File: config.mk
export PLATFORM = asap7
export DESIGN_NAME = reorder_buffer
export DESIGN_NICKNAME = d
export VERILOG_FILES = /design/src/rtl/reorder_buffer.sv
export SDC_FILE = /design/constraint.sdc
export NUM_CORES = 2
export LEC_CHECK = 0
export BUFFER_PORTS_ARGS = -buffer_cell BUFx2_ASAP7_75t_R
export CAP_MARGIN = 20
export CORE_MARGIN = 0.5
export CORE_UTILIZATION = 60
export CORNER = TC
export CTS_BUF_LIST = BUFx16f_ASAP7_75t_R
export DETAILED_ROUTE_END_ITERATION = 8
export GPL_TIMING_DRIVEN = 1
export PLACE_DENSITY = 0.8
export RECOVER_POWER = 25
export SLEW_MARGIN = 20
export SYNTH_ARGS = -nofsm -noshare
export SYNTH_HDL_FRONTEND = slang
export SYNTH_SLANG_ARGS = --single-unit
File: constraint.sdc
# times in ps, capacitances in fF
create_clock -name clk -period 480 [get_ports clk]
set_input_delay 72 -clock clk [delete_from_list [all_inputs] [get_ports clk]]
set_output_delay 72 -clock clk [all_outputs]
set_load 5 [all_outputs]
File: src/rtl/reorder_buffer.sv
// Reorder buffer: circular in-order retire queue with ALU wakeup broadcast and commit-time mispredict flush.
// Latency: allocate visible next edge; writeback -> bcast at +1 edge; ready -> commit at +1 edge.
// Backpressure: decoder stalls on rob_full (allocations while full are dropped); rdy low freezes all state.
//
// Optional feature: define ROB_BYPASS_EN to let a writeback aimed at the non-ready head
// commit on the same edge (writeback-to-commit and mispredict detection one edge earlier).
//
// Ports:
//   clk, rst (sync, active-high), rdy (global enable)
//   id_*      : allocation request from decode; rob_new_id / rob_full back to decode
//   alu_*     : ALU writeback (value, actual branch direction and target)
//   bcast_*   : registered wakeup broadcast (id, value) to reservation station / regfile
//   rf_commit_*: registered in-order regfile write at retire, with the retiring id
//   flush, flush_pc : registered mispredict flush pulse and redirect PC
module reorder_buffer #(
    parameter int ROB_SIZE = 16,
    parameter int ID_W     = 4,
    parameter int DATA_W   = 32
) (
    input  logic              clk,
    input  logic              rst,
    input  logic              rdy,
    input  logic              id_valid,
    input  logic [DATA_W-1:0] id_inst_pc,
    input  logic              id_has_rd,
    input  logic [4:0]        id_rd,
    input  logic              id_is_branch,
    input  logic              id_pred_taken,
    output logic [ID_W-1:0]   rob_new_id,
    output logic              rob_full,
    input  logic              alu_valid,
    input  logic [ID_W-1:0]   alu_rob_id,
    input  logic [DATA_W-1:0] alu_value,
    input  logic              alu_taken,
    input  logic [DATA_W-1:0] alu_target,
    output logic              bcast_valid,
    output logic [ID_W-1:0]   bcast_rob_id,
    output logic [DATA_W-1:0] bcast_value,
    output logic              rf_commit_valid,
    output logic [4:0]        rf_commit_rd,
    output logic [DATA_W-1:0] rf_commit_value,
    output logic [ID_W-1:0]   rf_commit_rob_id,
    output logic              flush,
    output logic [DATA_W-1:0] flush_pc
);

    localparam logic [ID_W:0]   FULL_CNT = (ID_W+1)'(ROB_SIZE);
    localparam logic [ID_W:0]   CNT_ONE  = (ID_W+1)'(1);
    localparam logic [ID_W-1:0] PTR_ONE  = ID_W'(1);

    // Pointers and occupancy
    logic [ID_W-1:0]     head;
    logic [ID_W-1:0]     tail;
    logic [ID_W:0]       count;
    logic [ROB_SIZE-1:0] busy;
    logic [ROB_SIZE-1:0] ready;

    // Per-entry payload (validity is carried by busy/ready, so no reset needed)
    logic [DATA_W-1:0] pc_q         [ROB_SIZE];
    logic              has_rd_q     [ROB_SIZE];
    logic [4:0]        rd_q         [ROB_SIZE];
    logic              is_branch_q  [ROB_SIZE];
    logic              pred_taken_q [ROB_SIZE];
    logic [DATA_W-1:0] value_q      [ROB_SIZE];
    logic              taken_q      [ROB_SIZE];
    logic [DATA_W-1:0] target_q     [ROB_SIZE];

    logic              alloc_fire;
    logic              wb_fire;
    logic              commit_fire;
    logic              commit_taken;
    logic [DATA_W-1:0] commit_value;
    logic [DATA_W-1:0] commit_target;
    logic              mispredict;
    logic              rf_fire;
    logic [DATA_W-1:0] redirect_pc;

    assign rob_new_id = tail;
    assign rob_full   = (count == FULL_CNT);

    // The cycle in which flush is high belongs to the squashed path: nothing enters.
    assign alloc_fire = id_valid && !rob_full && !flush;
    assign wb_fire    = alu_valid && !flush && busy[alu_rob_id];

    always_comb begin
        commit_fire   = busy[head] && ready[head];
        commit_value  = value_q[head];
        commit_taken  = taken_q[head];
        commit_target = target_q[head];
`ifdef ROB_BYPASS_EN
        // Head result arriving this cycle retires straight from the ALU bus.
        if (wb_fire && (alu_rob_id == head) && !ready[head]) begin
            commit_fire   = 1'b1;
            commit_value  = alu_value;
            commit_taken  = alu_taken;
            commit_target = alu_target;
        end
`endif
    end

    assign mispredict  = commit_fire && is_branch_q[head] && (commit_taken != pred_taken_q[head]);
    assign redirect_pc = commit_taken ? commit_target : (pc_q[head] + DATA_W'(4));
    assign rf_fire     = commit_fire && has_rd_q[head] && (rd_q[head] != 5'd0) && !is_branch_q[head];

    // Control state and registered outputs
    always_ff @(posedge clk) begin
        if (rst) begin
            head             <= '0;
            tail             <= '0;
            count            <= '0;
            busy             <= '0;
            ready            <= '0;
            bcast_valid      <= 1'b0;
            bcast_rob_id     <= '0;
            bcast_value      <= '0;
            rf_commit_valid  <= 1'b0;
            rf_commit_rd     <= '0;
            rf_commit_value  <= '0;
            rf_commit_rob_id <= '0;
            flush            <= 1'b0;
            flush_pc         <= '0;
        end else if (!rdy) begin
            bcast_valid     <= 1'b0;
            rf_commit_valid <= 1'b0;
            flush           <= 1'b0;
        end else begin
            bcast_valid <= wb_fire;
            if (wb_fire) begin
                bcast_rob_id <= alu_rob_id;
                bcast_value  <= alu_value;
            end

            rf_commit_valid <= rf_fire;
            if (rf_fire) begin
                rf_commit_rd     <= rd_q[head];
                rf_commit_value  <= commit_value;
                rf_commit_rob_id <= head;
            end

            flush <= mispredict;
            if (mispredict) begin
                flush_pc <= redirect_pc;
                head     <= '0;
                tail     <= '0;
                count    <= '0;
                busy     <= '0;
                ready    <= '0;
            end else begin
                if (alloc_fire) begin
                    busy[tail]  <= 1'b1;
                    ready[tail] <= 1'b0;
                    tail        <= tail + PTR_ONE;
                end
                if (wb_fire) begin
                    ready[alu_rob_id] <= 1'b1;
                end
                // Retire last so a bypassed writeback to the head still leaves it free.
                if (commit_fire) begin
                    busy[head]  <= 1'b0;
                    ready[head] <= 1'b0;
                    head        <= head + PTR_ONE;
                end
                if (alloc_fire && !commit_fire) begin
                    count <= count + CNT_ONE;
                end else if (!alloc_fire && commit_fire) begin
                    count <= count - CNT_ONE;
                end
            end
        end
    end

    // Entry payload writes
    always_ff @(posedge clk) begin
        if (!rst && rdy) begin
            if (alloc_fire) begin
                pc_q[tail]         <= id_inst_pc;
                has_rd_q[tail]     <= id_has_rd;
                rd_q[tail]         <= id_rd;
                is_branch_q[tail]  <= id_is_branch;
                pred_taken_q[tail] <= id_pred_taken;
            end
            if (wb_fire) begin
                value_q[alu_rob_id]  <= alu_value;
                taken_q[alu_rob_id]  <= alu_taken;
                target_q[alu_rob_id] <= alu_target;
            end
        end
    end

endmodule

## Word level (Yosys, flattened, before mapping)

Memory sizes are Yosys's and may differ from the RTL's. A register that Yosys moved wholly into a read port is not among the register bits.
Index checks and enable logic that the tools add are counted.

- Register bits after elaboration: 125
- Bits in writable memories: 1680
- Input bits: 114
- Output and inout port bits: 117
- Word-level logic and storage cells: 131
- Memories kept: 8

Memories:

| name | words | bits a word | read ports | clocked after memory_dff | write ports | line | source |
|---|---|---|---|---|---|---|---|
| pc_q | 16 | 32 | 1 | 1 | 1 | 59 | `logic [DATA_W-1:0] pc_q [ROB_SIZE];` |
| target_q | 16 | 32 | 1 | 1 | 1 | 66 | `logic [DATA_W-1:0] target_q [ROB_SIZE];` |
| value_q | 16 | 32 | 1 | 1 | 1 | 64 | `logic [DATA_W-1:0] value_q [ROB_SIZE];` |
| rd_q | 16 | 5 | 1 | 1 | 1 | 61 | `logic [4:0] rd_q [ROB_SIZE];` |
| has_rd_q | 16 | 1 | 1 | 1 | 1 | 60 | `logic has_rd_q [ROB_SIZE];` |
| is_branch_q | 16 | 1 | 1 | 1 | 1 | 62 | `logic is_branch_q [ROB_SIZE];` |
| 2 more memories | n/a | n/a | n/a | n/a | n/a | n/a |  |

- $add $sub $neg: 5
- Magnitude comparators: 6
- Equal/unequal tests: 2
- Multiplexer cells: 56
- Bitwise gates (word level): 8
- Reduce and logical (&&, ||, !) cells: 33

Operators by type and width:

| cell | number |
|---|---|
| 16-bit two-way mux | 16 |
| 4-bit two-way mux | 18 |
| 16-bit AND | 3 |
| 32-bit by 3-bit adder with 32-bit output (second input constant) | 1 |
| 32-bit two-way mux | 1 |
| 16-bit NOT | 2 |
| 16-bit OR | 2 |
| 1-bit logical AND | 16 |
| 4-bit by 5-bit less-than comparator with 1-bit output (second input constant) | 3 |
| 5-bit two-way mux | 3 |
| 1-bit binary-select mux with 4-bit select | 3 |
| 1-bit demux with 4-bit select | 3 |
| 4-bit by 1-bit greater-or-equal comparator with 1-bit output (second input constant) | 3 |
| 1-bit two-way mux | 12 |
| 2-bit AND reduction | 6 |
| 4-bit by 1-bit adder with 4-bit output (second input constant) | 2 |
| 1-bit zero test | 6 |
| 5-bit by 1-bit adder with 5-bit output (second input constant) | 1 |
| 5-bit == test (second input constant) | 1 |
| 5-bit nonzero test | 1 |
| 5-bit by 1-bit subtractor with 5-bit output (second input constant) | 1 |
| 2-bit nonzero test | 2 |
| 3-bit nonzero test | 1 |
| 2-bit OR reduction | 1 |
| other kinds (2) | 2 |

## Logic depth before layout (Yosys ltp)

- Depth in word-level cells: 18
- Gate-level depth with buffers: 15
- Depth with buffers taken out: 11

## Worst setup path after synthesis

Ideal clock, no wire load.

- Path kind: input to register
- Start point: input alu_rob_id[1]
- End point: memory value_q[13][11]
- Data arrival time: 419.8 ps
- Data required time: 462.0 ps
- Path slack: 42.2 ps
- Cell stages on the path: 12
- Buffers on the path: 4
- Cell sequence: BUFx3 NAND2x1 OA211x2 OR3x1 OA211x2 OA211x2 AND3x1 BUFx2 NAND2x1 BUFx3 BUFx2 OA21x2

- Word-level cells in the longest chain between the ends: 6

Ends and longest elaborated chain:

| item | line | source |
|---|---|---|
| start, declared | 32 | `input logic [ID_W-1:0] alu_rob_id,` |
| 1-bit binary-select mux with 4-bit select | 83 | `assign wb_fire = alu_valid && !flush && busy[alu_rob_id];` |
| 1-bit two-way mux (not written as such) | 83 |  |
| 1-bit logical AND | 83 |  |
| 1-bit two-way mux | 182 | `if (wb_fire) begin` |
| 1-bit two-way mux | 174 | `if (!rst && rdy) begin` |
| 1-bit two-way mux (not written as such) | 183 | `value_q[alu_rob_id] <= alu_value;` |
| end, declared | 64 |  |

Parallel ways exist; a longest one is shown, timed or not. The select of a mux whose other input is x is not followed.

## Worst setup path in the final report

- Start point: register head[1]
- End point: register rf_commit_value[21], read port of value_q

- Word-level cells in the longest chain between the ends: 7
- Elaborated cells on any way between the ends: 9
- Those cells by class: 4 x mux; 5 x reduce/logical

Ends and longest elaborated chain:

| item | line | source |
|---|---|---|
| start, declared | 52 | `logic [ID_W-1:0] head;` |
| start signal, assigned | 161 | `head <= head + PTR_ONE;` |
| 1-bit binary-select mux with 4-bit select | 86 | `commit_fire = busy[head] && ready[head];` |
| 1-bit two-way mux (not written as such) | 86 |  |
| 1-bit logical AND | 86 |  |
| 1-bit logical AND (3 in a row) | 103 | `assign rf_fire = commit_fire && has_rd_q[head] && (rd_q[head] != 5'd0) && !is_branch_q[head];` |
| 2-bit AND reduction (no line) | n/a |  |
| end, declared | 41 | `output logic [DATA_W-1:0] rf_commit_value,` |

Parallel ways exist; a longest one is shown, timed or not. The select of a mux whose other input is x is not followed.
A chain may end at the register's enable or synchronous reset.

==> results.sh <==
export IMPL_worst_setup_path_end_kind="flop"
export IMPL_cts_max_path_buffers=3
export IMPL_gp_congestion=0.5948
export IMPL_die_area_sq_um=2185
export IMPL_synthFlopType="DFFHQNx1"
export IMPL_rsz0062_at_grt="yes"
export IMPL_yosysWarnings=1
export IMPL_ant_nets=0
export IMPL_worstPathMaxFanout=124
export IMPL_via_per_inst=8.682
export IMPL_design_area_sq_um=1319
export IMPL_synth_comb_area_leader="compound AO/OA/AOI/OAI gates"
export IMPL_htreeDepth=3
export IMPL_crit_type="flop to flop"
export IMPL_syn_inst=10060
export IMPL_critPathBufInv=3
export IMPL_grt_remaining_overflow=0
export IMPL_finalClockSkew_ps=14.77
export IMPL_cp_start_kind="flop"
export IMPL_post_dp_cell_area_sq_um=1263
export IMPL_synth_top_area_share_pct=42.76
export IMPL_violations="max-slew violations, negative setup slack"
export IMPL_io_pins=231
export IMPL_drc=0
export IMPL_synth_distinct_cells=51
export IMPL_clock_sinks=1841
export IMPL_final_setup_tns_ps=-193.8
export IMPL_syn_avg_cell_area_sq_um=0.1248
export IMPL_dr_first_iter_drc_count=2485
export IMPL_core_sq_um=2085
export IMPL_synth_common_cells="1841 x DFFHQNx1, 1719 x AO21x1, 1079 x NAND2x1, 878 x INVx1, 849 x BUFx2"
export IMPL_cts_tree="done"
export IMPL_die_width_microns=46.74
export IMPL_yosys_area_share_simple_pct=21.14
export IMPL_dr_pass1_iters=5
export IMPL_route_vias_total=90830
export IMPL_finalCritPeriodShare_pct=103.1
export IMPL_grt_usage_pct=16.32
export IMPL_rr_startpoint="head[1]"
export IMPL_seq_area_frac_synth_pct=42.76
export IMPL_period_minus_slack_ps=495.1
export IMPL_clk_pin_slew_ps=18
export IMPL_clk_latency_ps=105
export IMPL_crit_path_start="head[1]"
export IMPL_irDropWorstVdd_uv=4869
export IMPL_synthAdderAreaFrac_pct=0.02671
export IMPL_finalSetupViolCount=49
export IMPL_syn_area_sq_um=1255
export IMPL_grt_max_degree=233
export IMPL_cts_root_buf="BUFx16f"
export IMPL_dpl_cell_count=10180
export IMPL_drive_gt1_share_pct=27.92
export IMPL_cpPeakStageDelay_ps=94
export IMPL_yosys_top_cells_area="DFFHQNx1 43%, AO21x1 12%, OA211x2 7.7%"
export IMPL_final_hold_violation_count=0
export IMPL_syn2layout_area_growth_pct=5.052
export IMPL_relSlewSlack_pct=-2.198
export IMPL_hpwl_mm=19.17
export IMPL_cellPowerDensity_nw_per_um2=7700
export IMPL_grt_pass1_vias=79680
export IMPL_cts_buffers=98
export IMPL_wl_per_cell_microns=2.969
export IMPL_grt_pass1_wl_mm=45.46
export IMPL_path_delay_family="buffers and inverters"
export IMPL_synth_compound_area_share_pct=27.20
export IMPL_wl_mm=31.06
export IMPL_synth_xor_area_share_pct=0.1916
export IMPL_status="complete, but fails checks"
export IMPL_nFillCells=10160
export IMPL_clock_fmax_mhz=2020
export IMPL_tightest_slew_ps=327.0
export IMPL_path_cells="BUFx3, BUFx24, BUFx24, OA211x2, OR3x1, AND3x1, AO21x1, OA211x2"
export IMPL_antenna_cells=0
export IMPL_layout_setup_ws_ps=-15.08
export IMPL_rows=169
export IMPL_crit_required_ps=566
export IMPL_yosysTopAreaCell="DFFHQNx1"
export IMPL_start_util_pct=60.22
export IMPL_instances_no_fill=10460
export IMPL_die_h_microns=46.74
export IMPL_yosysMostFrequentCell="DFFHQNx1"
export IMPL_cp_arrival_ps=581
export IMPL_finalNetCount=10070
export IMPL_final_util_pct=63.27
export IMPL_syn_nets=10170
export IMPL_min_from="alu_target[11]"
export IMPL_min_path_type="primary input to flop"
export IMPL_port_buffers=230
export IMPL_crit_slowest_cell="DFFHQNx3"
export IMPL_async_flop_share_pct=0
export IMPL_slew_viol_final=15
export IMPL_cap_violations=0
export IMPL_leakagePower_nw=1390
export IMPL_place_ws_ps=-28.99
export IMPL_ys_seq_elements=1841
-- metal layers --
metal	vias to the layer above	track usage, %	wire length, microns
M7	-	0	0
M2	49470	37.60	10070
M3	7282	34.57	15440
M6	0	0	10
M5	6	3.147	912
M4	568	3.993	4628
M1	33500	-	-
-- path summary, 6_finish.rpt --
kind / end / slack, ps / depth (start not counted)
max reg2reg: rf_commit_value[21] / -15 / 8
max: rf_commit_value[21] / -15 / 8
min: target_q[6][11] / 13 / 2
min reg2reg: ready[12] / 55 / 1
-- kinds of logic (layout without fill, tap and decap cells) --
family	Yosys count	count (layout)
compound gates	3375	3375
simple gates	3011	3011
flops	1841	1841
buf+inv	1815	1794
xor+xnor	15	15
fa+ha+maj	2	2
-- placed cells by master (no fill, tap or decap), drive strengths merged, types with 2 or more instances in the layout --
master   instances
NAND3            2
INV            947
CKINVDC          6
AND2           297
OA33            30
BUF            841
AOI22            9
AOI221           3
AO32            16
NOR3            12
NOR2           795
OA31             9
OR2             64
OA211          829
AO221            6
AOI211           8
OA222            2
AND5             4
OAI21           76
OA21           579
AND4            17
AO21          1719
AOI21           32
AO211           20
AO22            24
OR4             10
OR3            320
AO33             6
OAI22            2
AO31             3
XNOR2           11
AND3           409
XOR2             4
DFFHQN        1841
NAND2         1080
-- repair_timing --
| item | 4_1_cts | 5_1_grt |
|---|---|---|
| endpoints found under the hold margin | 347 | 0 |
| gates cloned | 8 | 14 |
| resized for setup | 60 | 62 |
| setup buffers | 8 | 18 |
| pin swaps | 17 | 14 |
| endpoints found under the setup margin | 73 | 102 |
| hold buffers | 49 | 0 |
-- flip-flops by register name (all words and copies together) (netlist names), 4 cells and up, named ones only --
name	count
rob_new_id	4
count	5
pc_q	512
bcast_rob_id	4
target_q	512
bcast_value	32
value_q	512
rf_commit_value	32
head	4
rf_commit_rob_id	4
taken_q	16
is_branch_q	16
pred_taken_q	16
busy	16
rd_q	80
flush_pc	32
rf_commit_rd	5
has_rd_q	16
ready	16
-- worst reg2reg max path: stages, from the launching register on --
cell	delay, ps
DFFHQNx3	94
BUFx3	41
BUFx24	36
BUFx24	93
OA211x2	93
OR3x1	32
AND3x1	20
AO21x1	31
OA211x2	38
-- cell type report --
cell class / instances / area [sq um] / area share [%]
Multi-Input combinational cell: 6403 / 611.5 / 46.37
Timing Repair Buffer: 731 / 76.89 / 5.830
Sequential cell: 1841 / 537.0 / 40.72
Clock buffer: 110 / 35.28 / 2.675
Tap cell: 423 / 12.33 / 0.9353
Clock inverter: 71 / 6.853 / 0.5196
Inverter: 882 / 38.99 / 2.956
-- per-stage QoR --
| step | hold slack [ps] | total power [mW] |
|---|---|---|
| 6_report | 13.24 | 10.16 |
| 4_1_cts | 0.06713 | 10.13 |
| 3_5_place_dp | 54.40 | 6.961 |
| 5_1_grt | 4.140 | 10.34 |
| 3_3_place_gp | 53.75 | 6.937 |
| 2_1_floorplan | 52.06 | 6.743 |
-- where the power goes --
part           internal, mW  switching, mW  leakage [nW]
registers              5.16          0.234           403
logic                 0.821          0.624           925
clock network          1.64           1.68          62.5
total                  7.62           2.53          1390
Note: power is estimated with default switching activity, not from simulation.
